`config.mk`:
```
export PLATFORM = asap7
export DESIGN_NAME = gpio_mmio
export DESIGN_NICKNAME = d
export VERILOG_FILES = /design/src/rtl/gpio_mmio.sv
export SDC_FILE = /design/constraint.sdc
export NUM_CORES = 1
export LEC_CHECK = 0
export ABC_AREA = 1
export ABC_CLOCK_PERIOD_IN_PS = 270
export BUFFER_PORTS_ARGS = -buffer_cell BUFx2_ASAP7_75t_R
export CAP_MARGIN = 10
export CORE_ASPECT_RATIO = 0.8
export CORE_MARGIN = 1.5
export CORE_UTILIZATION = 40
export CORNER = TC
export DETAILED_ROUTE_END_ITERATION = 10
export GPL_TIMING_DRIVEN = 0
export SLEW_MARGIN = 20
export SYNTH_ARGS = -nofsm -noshare
export SYNTH_HDL_FRONTEND = slang
export SYNTH_SLANG_ARGS = --single-unit
export TNS_END_PERCENT = 10
```
`constraint.sdc`:
```
# times in ps, capacitances in fF
create_clock -name clk -period 270 [get_ports clk]
set_clock_uncertainty 10 [all_clocks]
set_input_delay 27 -clock clk [delete_from_list [all_inputs] [get_ports clk]]
set_output_delay 27 -clock clk [all_outputs]
set_load 10 [all_outputs]
```
`src/rtl/gpio_mmio.sv`:
```
// Memory-mapped GPIO: synchronised, debounced inputs with sticky rising-edge flags
// and a maskable interrupt, plus a set/clear-able output register for LEDs.
module gpio_mmio #(
  parameter int unsigned N_IN     = 8,
  parameter int unsigned N_OUT    = 8,
  parameter int unsigned DEBOUNCE = 4,
  parameter int unsigned CNT_W    = $clog2(DEBOUNCE + 1)
) (
  input  logic              clk,
  input  logic              reset,
  input  logic              sel,
  input  logic              we,
  input  logic [4:0]        addr,
  input  logic [31:0]       wdata,
  output logic [31:0]       rdata,
  input  logic [N_IN-1:0]   gpio_in,
  output logic [N_OUT-1:0]  gpio_out,
  output logic              irq
);

  localparam logic [2:0] REG_IN      = 3'd0;
  localparam logic [2:0] REG_OUT     = 3'd1;
  localparam logic [2:0] REG_OUT_SET = 3'd2;
  localparam logic [2:0] REG_OUT_CLR = 3'd3;
  localparam logic [2:0] REG_EDGE    = 3'd4;
  localparam logic [2:0] REG_IRQ_EN  = 3'd5;

  logic [N_IN-1:0]  s1_q, s1_d;
  logic [N_IN-1:0]  s2_q, s2_d;
  logic [N_IN-1:0]  stable_q, stable_d;
  logic [CNT_W-1:0] cnt_q [N_IN];
  logic [CNT_W-1:0] cnt_d [N_IN];
  logic [N_OUT-1:0] out_q, out_d;
  logic [N_IN-1:0]  edge_q, edge_d;
  logic [N_IN-1:0]  irq_en_q, irq_en_d;
  logic [N_IN-1:0]  edge_clr;
  logic [2:0]       reg_idx;
  logic             wr;
  logic             unused_c;

  assign reg_idx  = addr[4:2];
  assign wr       = sel & we;
  assign unused_c = ^{addr[1:0], wdata};

  // Next-state: synchroniser, per-bit debouncer, bus writes, edge flags
  always_comb begin
    s1_d     = gpio_in;
    s2_d     = s1_q;
    stable_d = stable_q;
    cnt_d    = cnt_q;
    out_d    = out_q;
    irq_en_d = irq_en_q;
    edge_clr = '0;

    for (int i = 0; i < int'(N_IN); i++) begin
      if (s2_q[i] == stable_q[i]) begin
        cnt_d[i] = '0;
      end else if (cnt_q[i] == CNT_W'(DEBOUNCE - 1)) begin
        stable_d[i] = s2_q[i];
        cnt_d[i]    = '0;
      end else begin
        cnt_d[i] = cnt_q[i] + CNT_W'(1);
      end
    end

    if (wr) begin
      case (reg_idx)
        REG_OUT:     out_d    = wdata[N_OUT-1:0];
        REG_OUT_SET: out_d    = out_q | wdata[N_OUT-1:0];
        REG_OUT_CLR: out_d    = out_q & ~wdata[N_OUT-1:0];
        REG_EDGE:    edge_clr = wdata[N_IN-1:0];
        REG_IRQ_EN:  irq_en_d = wdata[N_IN-1:0];
        default:     ;
      endcase
    end

    // A rising edge landing on the same cycle as a W1C clear keeps the flag set
    edge_d = (edge_q & ~edge_clr) | (stable_d & ~stable_q);
  end

  always_ff @(posedge clk or posedge reset) begin
    if (reset) begin
      s1_q     <= '0;
      s2_q     <= '0;
      stable_q <= '0;
      for (int i = 0; i < int'(N_IN); i++) cnt_q[i] <= '0;
      out_q    <= '0;
      edge_q   <= '0;
      irq_en_q <= '0;
    end else begin
      s1_q     <= s1_d;
      s2_q     <= s2_d;
      stable_q <= stable_d;
      cnt_q    <= cnt_d;
      out_q    <= out_d;
      edge_q   <= edge_d;
      irq_en_q <= irq_en_d;
    end
  end

  // Read mux, combinational from addr; idle bus reads zero
  always_comb begin
    rdata = '0;
    if (sel) begin
      case (reg_idx)
        REG_IN:     rdata = 32'(stable_q);
        REG_OUT:    rdata = 32'(out_q);
        REG_EDGE:   rdata = 32'(edge_q);
        REG_IRQ_EN: rdata = 32'(irq_en_q);
        default:    rdata = '0;
      endcase
    end
  end

  assign gpio_out = out_q;
  assign irq      = |(edge_q & irq_en_q);

endmodule
```
==> out/qor.json, run 1 <==
{
  "outcome": {
    "status": "completed"
  },
  "routing": {
    "drt_first_pass_iters": 2,
    "drt-m2-wl_um": 435,
    "drt-wirelength-per-cell_um": 1.59,
    "initialDrtViolationCount": 76,
    "drt_wl_total_mm": 1.10,
    "drc": 0,
    "drt-vias-per-instance": 5.50,
    "m4_wirelength_um": 83,
    "wl_m3_um": 539,
    "vias": 3804,
    "ant_nets": 0
  },
  "setup_path": {
    "end_kind": "primary output",
    "crit_path_frequent_cell": "NOR2x2",
    "crit_arrival_ps": 229,
    "r2r_setup_slack_ps": 68,
    "r2r_start": "stable_q[6]",
    "r2r_cells": 4,
    "cell_type_of_the_slowest_stage_on_the_worst_timing_path": "NAND2x2",
    "regToRegEndpoint": "cnt_q[4]",
    "startpoint_type": "input pin",
    "critical_path_max_stage_delay_ps": 36,
    "ws_path_type": "in2out",
    "crit_chain": "BUFx2, NOR2x2, NAND2x2, BUFx12f, NOR2x2, NOR2x2, AOI21x1, BUFx6f",
    "worstPathRequired_ps": 233,
    "worst-path-max-fanout": 10
  },
  "sta": {
    "hold_violations": 0,
    "setup_repair_after_global_routing_missed_its_margin": "true",
    "timing.final.setup_violations": 0,
    "post-route-min-period_ps": 266,
    "finalCritPeriodShare": 0.985,
    "tns_ps": 0,
    "maxSlewViolCount": 0,
    "worst_slew_pin_slew_ps": 117,
    "clock.fmax_ghz": 3.76,
    "worst_setup_slack_after_layout_ps": 3.99,
    "slew_headroom": 0.633,
    "finalHoldWorstSlack_ps": 4.58
  },
  "hold_path": {
    "holdCritStartpoint": "wdata[5]",
    "min_delay_worst_endpoint": "edge_q[5]",
    "worst_hold_path_type": "in2reg",
    "min_delay_path_depth": 5
  },
  "pwr": {
    "vdd_ir_drop_max_mv": 4.46,
    "p_leak_nw": 51.1,
    "power_per_cell_area_mw_per_mm2": 15500,
    "design_power_total_mw": 1.17
  },
  "cts": {
    "clock-root-buffer": "BUFx4",
    "cts_sinks": 72,
    "clock_tree.buffer_depth": 2,
    "source_to_sink_clock_delay_at_the_later_pin_of_the_worst_skew_pair_ps": 63,
    "clock_transition_at_the_registers_of_the_reported_paths_ps": 20,
    "tritoncts_clock_tree": "built",
    "cts.htree.levels": 3,
    "cts_inserted_buffers": 9
  },
  "yosys": {
    "count_of_cell_types_in_the_netlist": 29,
    "postSynthAreaPerCell_um2": 0.146,
    "synth.yosys.seq_area_share": 0.464,
    "yosysTopAreaCell": "DFFASRHQNx1",
    "yosys-top-cells-area": "DFFASRHQNx1 (46%), NOR2x1 (8.0%), NAND2x1 (7.1%)",
    "netlist_area_um2": 58.8,
    "synth.top_cell.area_share": 0.464,
    "synth_warnings": 1,
    "synthCells": 403,
    "postSynthRegisterBits": 72
  },
  "global_route": {
    "grt_start_max_net_pins": 31,
    "grt_usage": 0.0612,
    "grt_pass1_vias": 3659,
    "grt_pass1_wl_mm": 1.80,
    "grt-ovfl-total": 0
  },
  "layout": {
    "final_util": 0.533,
    "layout_cell_share_with_drive_strength_beyond_1": 0.316,
    "final_nets": 660,
    "layout.filler_cells": 782,
    "antenna_cells_inserted": 0,
    "areaGrowthSynthToFinish_pct": 28.7
  },
  "floorplanning": {
    "core_area_um2": 142,
    "starting_density_of_the_core": 0.414,
    "design.die.area_um2": 229,
    "row_count": 39,
    "floorplan.die.width_um": 16.6,
    "io_pins": 90,
    "die-height_um": 13.8
  },
  "placement": {
    "dp_worst_setup_slack_ps": -3.22,
    "dp_hpwl_um": 829,
    "gp_routability_congestion": 0.553,
    "io_buffers": 38
  },
  "flow_run": {
    "drv_cap": 0
  }
}
-- layout make-up --
cell class / instances / area [µm²] / share of cell area
clock buffers: 14 / 1.59 / 0.0210
tie cells: 96 / 4.20 / 0.0554
inverters: 65 / 3.08 / 0.0406
multi-input cells: 234 / 25.4 / 0.335
repair buffers: 103 / 8.88 / 0.117
well taps: 78 / 2.27 / 0.0300
flip-flops and latches: 72 / 27.3 / 0.360
plain buffers: 30 / 3.03 / 0.0400
-- timing repair --
| item | CTS | global route |
|---|---|---|
| hold buffers | 41 | 7 |
| pin swaps | 1 | 4 |
| cloned | 0 | 0 |
| setup buffers | 10 | 5 |
| hold endpoints to repair | 69 | 7 |
| setup endpoints to repair | 9 | 9 |
| resized for setup | 12 | 15 |
-- logic make-up (layout without fill, tap and decap cells) --
group | count (synthesis) | in the layout | share of synthesized area
other | 2 | 96 | 0.00149
buffers and inverters | 95 | 212 | 0.103
AOI/OAI and AO/OA | 62 | 62 | 0.120
DFF | 72 | 72 | 0.464
and+or+nand+nor | 164 | 164 | 0.290
xor gates and xnor gates | 8 | 8 | 0.0218
-- critical path, delay by kind of cell --
family	cells	cell delay (ps)
AOI/OAI and AO/OA	1	16
buffers and inverters	3	88
and+or+nand+nor	4	88
-- power by group --
part	internal (mW)	switching [mW]	total (mW)
logic	0.222	0.266	0.488
clock network	0.104	0.101	0.205
registers	0.389	0.0913	0.480
total	0.715	0.459	1.17
-- metrics by stage --
step | instances | instance area, µm²
after floorplan | 497 | 63.0
after global placement | 613 | 68.0
after detailed placement | 615 | 68.7
after CTS | 680 | 74.3
after global routing | 692 | 75.7
final | 692 | 75.7
-- per-layer routing --
layer / GRT usage / part of all wire / up-vias
M7: 0 / 0 / -
M6: 0 / 0 / 0
M5: 0.0178 / 0.037 / 0
M4: 0.0283 / 0.076 / 48
M3: 0.121 / 0.49 / 160
M2: 0.133 / 0.40 / 2052
M1: - / - / 1544
-- how the worst max path moves through the flow --
stage | start | endpoint | slack, ps
2_1_floorplan | reset | cnt_q[0] | 47
3_3_place_gp | reset | cnt_q[8] | -29
3_5_place_dp | addr[3] | rdata[6] | -3
4_1_cts | edge_q[6] | rdata[6] | 0.7
5_1_grt | edge_q[6] | rdata[6] | -5
6_report | addr[3] | rdata[6] | 4
-- placed cells by master, fill, tap and decap left out --
cell type / n
NOR2x2: 6
NOR3x2: 1
BUFx12f: 4
OR4x1: 1
AND2x2: 4
NAND3x2: 1
TIELOx1: 24
XNOR2x2: 8
OAI21x1: 12
AOI21x1: 20
OR3x1: 12
TIEHIx1: 72
OAI22x1: 10
BUFx16f: 2
NOR3x1: 16
NAND2x2: 13
BUFx8: 3
BUFx4: 9
BUFx2: 103
AO21x1: 12
DFFASRHQNx1: 72
INVx4: 1
NOR2x1: 54
OA21x2: 8
BUFx3: 16
AND3x1: 8
INVx8: 1
BUFx6f: 10
INVx1: 59
NAND2x1: 48
INVx3: 2
INVx2: 2
-- synthesized netlist by cell type --
cell type     n
AND3x1        8
NAND2x1      48
TIELOx1       1
BUFx2        24
AO21x1       12
NAND2x2      13
OR4x1         1
NOR2x2        6
XNOR2x2       8
INVx3         1
TIEHIx1       1
OAI22x1      10
BUFx6f        1
NOR3x2        1
NAND3x2       1
INVx8         1
OA21x2        8
NOR3x1       16
INVx1        60
INVx4         1
AOI21x1      20
OR3x1        12
BUFx12f       4
DFFASRHQNx1  72
NOR2x1       54
BUFx3         1
OAI21x1      12
AND2x2        4
INVx2         2
-- flip-flops by register name, indices dropped and copies added, names as in the netlist --
name / cells
gpio_out: 8
cnt_q: 24
s2_q: 8
irq_en_q: 8
s1_q: 8
stable_q: 8
edge_q: 8
No activity file was read; power rests on OpenSTA's default activity.
==> run 2: changes to the inputs <==
--- a/config.mk
+++ b/config.mk
@@ -5,16 +5,17 @@
 export SDC_FILE = /design/constraint.sdc
 export NUM_CORES = 1
 export LEC_CHECK = 0
-export ABC_AREA = 1
 export ABC_CLOCK_PERIOD_IN_PS = 270
 export BUFFER_PORTS_ARGS = -buffer_cell BUFx2_ASAP7_75t_R
 export CAP_MARGIN = 10
+export CELL_PAD_IN_SITES_DETAIL_PLACEMENT = 1
+export CELL_PAD_IN_SITES_GLOBAL_PLACEMENT = 1
 export CORE_ASPECT_RATIO = 0.8
-export CORE_MARGIN = 1.5
 export CORE_UTILIZATION = 40
 export CORNER = TC
 export DETAILED_ROUTE_END_ITERATION = 10
 export GPL_TIMING_DRIVEN = 0
+export PLACE_DENSITY_LB_ADDON = 0.1
 export SLEW_MARGIN = 20
 export SYNTH_ARGS = -nofsm -noshare
 export SYNTH_HDL_FRONTEND = slang
==> out/qor.json, run 2 <==
{
  "outcome": {
    "status": "complete, but fails checks",
    "violations": "negative setup slack"
  },
  "layout": {
    "areaGrowthSynthToFinish_pct": 33.3,
    "antenna_cells_inserted": 0,
    "final_nets": 600,
    "final_std_cells_w_o_fill": 629,
    "largest_register": "cnt_q",
    "most_common_cell_after_layout_fill_and_taps_aside": "BUFx2",
    "mostFrequentLayoutCells": "BUFx2 (106), DFFASRHQNx1 (72), TIEHIx1 (72)",
    "largest_register_ff_count": 24,
    "layout_cell_share_with_drive_strength_beyond_1": 0.411
  },
  "sta": {
    "slew_headroom": 0.747,
    "post-route-min-period_ps": 289,
    "clock.fmax_ghz": 3.47,
    "maxSlewViolCount": 0,
    "timing.final.setup_violations": 9,
    "tns_ps": -137,
    "setup_repair_after_global_routing_missed_its_margin": "true",
    "finalCritPeriodShare": 1.07,
    "hold_violations": 0,
    "worst_setup_slack_after_layout_ps": -18.5,
    "worst_slew_pin_slew_ps": 81.1
  },
  "placement": {
    "io_buffers": 39,
    "dp_worst_setup_slack_ps": 10.7,
    "dp_hpwl_um": 712,
    "place_inst": 548,
    "gp_routability_congestion": 0.520
  },
  "global_route": {
    "grt_pass1_wl_mm": 1.68,
    "grt-ovfl-total": 0,
    "grt_usage": 0.0746,
    "grt_start_max_net_pins": 36,
    "grt_pass1_vias": 3610
  },
  "cts": {
    "cts_inserted_buffers": 9,
    "cts_sinks": 72,
    "source_to_sink_clock_delay_at_the_later_pin_of_the_worst_skew_pair_ps": 64,
    "clock-root-buffer": "BUFx4",
    "clock_tree.buffer_depth": 2,
    "tritoncts_clock_tree": "built",
    "cts.htree.levels": 3,
    "clock_transition_at_the_registers_of_the_reported_paths_ps": 23
  },
  "floorplanning": {
    "floorplan.die.width_um": 14.7,
    "row_count": 37,
    "io_pins": 90,
    "core_area_um2": 126,
    "starting_density_of_the_core": 0.409,
    "design.die.area_um2": 179,
    "die-height_um": 12.2
  },
  "routing": {
    "vias": 3610,
    "drt-wirelength-per-cell_um": 1.65,
    "drt_wl_total_mm": 1.04,
    "drt_first_pass_iters": 4,
    "drt-vias-per-instance": 5.74,
    "drc": 0,
    "ant_nets": 0,
    "initialDrtViolationCount": 100
  },
  "pwr": {
    "p_leak_nw": 49.7,
    "power_per_cell_area_mw_per_mm2": 15600,
    "design_power_total_mw": 1.07,
    "vdd_ir_drop_max_mv": 4.01
  },
  "yosys": {
    "postSynthRegisterBits": 72,
    "netlist_area_um2": 51.6,
    "synthCells": 339,
    "count_of_cell_types_in_the_netlist": 25,
    "yosysTopAreaCell": "DFFASRHQNx1",
    "postSynthAreaPerCell_um2": 0.152,
    "synth.yosys.seq_area_share": 0.529,
    "synth_warnings": 1,
    "synth_most_common_cell": "DFFASRHQNx1",
    "synth.top_cell.area_share": 0.529,
    "yosys-top-cells-area": "DFFASRHQNx1 (53%), INVx1 (5.0%), XOR2x2 (5.0%)",
    "synth_flop_cell": "DFFASRHQNx1",
    "ys_top_cells_by_count": "DFFASRHQNx1 (72), INVx1 (59), BUFx2 (25), NAND2x1 (25), AND2x2 (23)",
    "synth_async_sr_flop_share": 1.00
  },
  "hold_path": {
    "holdCritStartpoint": "gpio_in[4]",
    "min_delay_path_depth": 4,
    "worst_hold_path_type": "in2reg",
    "min_delay_worst_endpoint": "s1_q[4]"
  },
  "flow_run": {
    "drv_cap": 0
  },
  "setup_path": {
    "r2r_cells": 3,
    "startpoint_type": "register",
    "worst-path-max-fanout": 2,
    "worstPathRequired_ps": 233,
    "regToRegEndpoint": "edge_q[0]",
    "r2r_start": "cnt_q[21]",
    "end_kind": "primary output",
    "crit_arrival_ps": 252,
    "r2r_setup_slack_ps": 78,
    "ws_path_type": "reg2out"
  }
}
==> run 2: layout make-up <==
class / instances / area, µm²
Clock inverter: 3 / 0.277
Tie cell: 96 / 4.20
Tap cell: 74 / 2.16
Multi-Input combinational cell: 175 / 19.0
Sequential cell: 72 / 27.3
Timing Repair Buffer: 107 / 9.11
Buffer: 30 / 2.61
Inverter: 60 / 2.67
Clock buffer: 12 / 1.50
Fill cell: 937 / 57.4
==> run 2: kinds of logic (layout without fill, tap and decap cells) <==
| group | Yosys count | after routing | share of synthesized area |
|---|---|---|---|
| DFF | 72 | 72 | 0.529 |
| AOI/OAI and AO/OA | 69 | 69 | 0.156 |
| buffers and inverters | 90 | 212 | 0.102 |
| other | 2 | 96 | 0.00169 |
| and+or+nand+nor | 90 | 90 | 0.162 |
| xor gates and xnor gates | 16 | 16 | 0.0497 |
==> run 2: metal layers <==
metal / vias to the layer above / global-route usage / routed length, µm
M2: 2021 / 0.164 / 422
M3: 150 / 0.146 / 488
M1: 1399 / - / -
M5: 0 / 0.0207 / 31
M7: - / 0 / 0
M6: 0 / 0 / 0
M4: 40 / 0.0377 / 92
==> run 2: stage by stage <==
step                 util  hold WS, ps  instance area [µm²]
finish              0.545         3.69                 68.8
global route        0.545      0.00171                 68.8
CTS                 0.544        0.280                 68.6
detailed placement  0.486         22.5                 61.3
global placement    0.481         22.4                 60.7
floorplan               -         6.62                 55.7
==> run 2: how the worst max path moves through the flow <==
stage	endpoint	start
final	rdata[4]	gpio_out[4]
after global placement	cnt_q[5]	reset
after floorplan	cnt_q[0]	reset
after CTS	rdata[0]	gpio_out[0]
after detailed placement	rdata[0]	addr[4]
after global routing	rdata[0]	gpio_out[0]
==> run 2: what timing repair did <==
action                     4_1_cts  5_1_grt
gates cloned                     0        0
hold endpoints to repair        69        1
gates resized for setup         27        0
pin swaps                       14        1
setup buffers                   14        1
setup endpoints to repair        9        9
hold buffers                    50        1
==> run 2: worst max-delay path, stage by stage (launching register included) <==
cell	delay, ps
DFFASRHQNx1	65
NAND2x1	11
OA211x2	36
AO221x1	31
AND2x2	22
BUFx6f	22
==> run 2: power breakdown <==
group	switching (mW)	internal, mW	total, mW
Sequential	0.0606	0.376	0.436
Clock	0.112	0.109	0.221
Combinational	0.197	0.220	0.417
==> run 3: changes to the inputs <==
--- a/config.mk
+++ b/config.mk
@@ -9,9 +9,9 @@
 export BUFFER_PORTS_ARGS = -buffer_cell BUFx2_ASAP7_75t_R
 export CAP_MARGIN = 10
 export CELL_PAD_IN_SITES_DETAIL_PLACEMENT = 1
-export CELL_PAD_IN_SITES_GLOBAL_PLACEMENT = 1
+export CELL_PAD_IN_SITES_GLOBAL_PLACEMENT = 2
 export CORE_ASPECT_RATIO = 0.8
-export CORE_UTILIZATION = 40
+export CORE_UTILIZATION = 37
 export CORNER = TC
 export DETAILED_ROUTE_END_ITERATION = 10
 export GPL_TIMING_DRIVEN = 0
==> out/qor.json, run 3 (synthesis gave the netlist of run 2 again) <==
{
  "routing": {
    "initialDrtViolationCount": 83,
    "wl_m3_um": 488,
    "ant_nets": 0,
    "drt-m2-wl_um": 442,
    "drc": 0,
    "drt_wl_total_mm": 1.06,
    "drt_first_pass_iters": 4,
    "vias": 3592,
    "m4_wirelength_um": 92,
    "top_layer_used": "M5",
    "drt-vias-per-instance": 5.71,
    "drt-wirelength-per-cell_um": 1.68
  },
  "sta": {
    "finalCritPeriodShare": 1.07,
    "clock.fmax_ghz": 3.45,
    "setup_repair_after_global_routing_missed_its_margin": "true",
    "finalHoldWorstSlack_ps": 4.51,
    "worst_setup_slack_after_layout_ps": -20.0,
    "hold_violations": 0,
    "slew_headroom": 0.752,
    "worst_slew_pin_slew_ps": 79.3,
    "timing.final.setup_violations": 9,
    "maxSlewViolCount": 0,
    "post-route-min-period_ps": 290
  },
  "layout": {
    "layout_cell_share_with_drive_strength_beyond_1": 0.409,
    "final_nets": 599,
    "largest_register_ff_count": 24,
    "mostFrequentLayoutCells": "BUFx2 (108), DFFASRHQNx1 (72), TIEHIx1 (72)",
    "antenna_cells_inserted": 0,
    "most_common_cell_after_layout_fill_and_taps_aside": "BUFx2",
    "areaGrowthSynthToFinish_pct": 32.9,
    "largest_register": "cnt_q",
    "final_area_um2": 68.6
  },
  "global_route": {
    "grt_start_max_net_pins": 35,
    "grt_usage": 0.0700,
    "grt-ovfl-total": 0,
    "grt_pass1_vias": 3560,
    "grt_pass1_wl_mm": 1.69
  },
  "cts": {
    "clock_tree.buffer_depth": 2,
    "cts_inserted_buffers": 9,
    "clock_transition_at_the_registers_of_the_reported_paths_ps": 21,
    "cts_sinks": 72,
    "cts.htree.levels": 3,
    "clock-root-buffer": "BUFx4",
    "tritoncts_clock_tree": "built",
    "source_to_sink_clock_delay_at_the_later_pin_of_the_worst_skew_pair_ps": 63
  },
  "outcome": {
    "status": "complete, but fails checks",
    "violations": "negative setup slack"
  },
  "setup_path": {
    "ws_path_type": "reg2out",
    "worst-path-max-fanout": 2,
    "crit_arrival_ps": 253,
    "end_kind": "primary output",
    "r2r_setup_slack_ps": 79,
    "regToRegEndpoint": "edge_q[5]",
    "worstPathRequired_ps": 233,
    "worst_setup_path_endpoint": "rdata[5]",
    "r2r_cells": 3,
    "critPathLaunch": "stable_q[5]",
    "startpoint_type": "register",
    "r2r_start": "cnt_q[6]"
  },
  "floorplanning": {
    "floorplan.die.width_um": 15.2,
    "starting_density_of_the_core": 0.382,
    "design.die.area_um2": 191,
    "io_pins": 90,
    "die-height_um": 12.6,
    "row_count": 38,
    "core_area_um2": 135
  },
  "placement": {
    "io_buffers": 39,
    "dp_hpwl_um": 728,
    "detailed_place.area_um2": 61.5,
    "gp_routability_congestion": 0.541
  },
  "pwr": {
    "power_per_cell_area_mw_per_mm2": 15400,
    "vdd_ir_drop_max_mv": 4.23,
    "p_leak_nw": 49.3
  },
  "hold_path": {
    "worst_hold_path_type": "in2reg",
    "min_delay_path_depth": 4
  },
  "flow_run": {
    "drv_cap": 0
  }
}
run 3: changes by cell type in the layout (fill, tap and decap cells not counted):
cell,delta
BUFx10,-1
INVx5,-1
BUFx16f,+1
INVx4,-2
BUFx12f,-1
BUFx2,+2
run 3: power by group:
| part | switching (mW) | internal, mW | total, mW |
|---|---|---|---|
| combinational | 0.199 | 0.222 | 0.421 |
| clock | 0.101 | 0.0984 | 0.200 |
| sequential | 0.0608 | 0.376 | 0.437 |
| total | 0.360 | 0.697 | 1.06 |
run 3: area by class of cell:
class | count | area (µm²)
Fill cell | 943 | 66.6
Sequential cell | 72 | 27.3
Multi-Input combinational cell | 175 | 19.0
Timing Repair Buffer | 106 | 9.10
Tie cell | 96 | 4.20
Inverter | 60 | 2.67
Buffer | 30 | 2.61
Tap cell | 76 | 2.22
Clock buffer | 14 | 1.52
run 3: through the flow:
stage                     power, mW  utilization  setup slack, ps  instances  TNS, ps
after floorplan               0.763            -             46.8        433        0
after global placement        0.807        0.450            -33.7        548    -2109
after detailed placement      0.817        0.455             11.7        550        0
after CTS                      1.06        0.505            -21.6        625     -160
after global routing           1.10        0.507            -31.0        629     -238
final                          1.06        0.507            -20.0        629     -131
run 3: worst max-delay path, stage by stage, from the launching register on:
cell         delay (ps)
DFFASRHQNx1          62
INVx1                17
OA211x2              33
AO221x1              33
AND2x2               23
BUFx6f               22
run 3: what timing repair did:
item / CTS / global route
setup buffers: 15 / 0
endpoints found under the setup margin: 9 / 9
gates resized for setup: 27 / 0
hold buffers: 46 / 4
pin swaps: 14 / 2
hold endpoints to repair: 70 / 4
run 3: worst min path at each step:
stage                     startpoint  endpoint
final                     gpio_in[1]   s1_q[1]
after global placement    gpio_in[2]   s1_q[2]
after global routing      gpio_in[5]   s1_q[5]
after detailed placement  gpio_in[3]   s1_q[3]
after CTS                 gpio_in[0]   s1_q[0]
after floorplan           gpio_in[0]   s1_q[0]
run 3: routing by layer:
layer / up-vias / global-route usage
M1: 1396 / -
M2: 2004 / 0.157
M3: 152 / 0.133
M4: 40 / 0.0347
M5: 0 / 0.0220
M6: 0 / 0
M7: - / 0
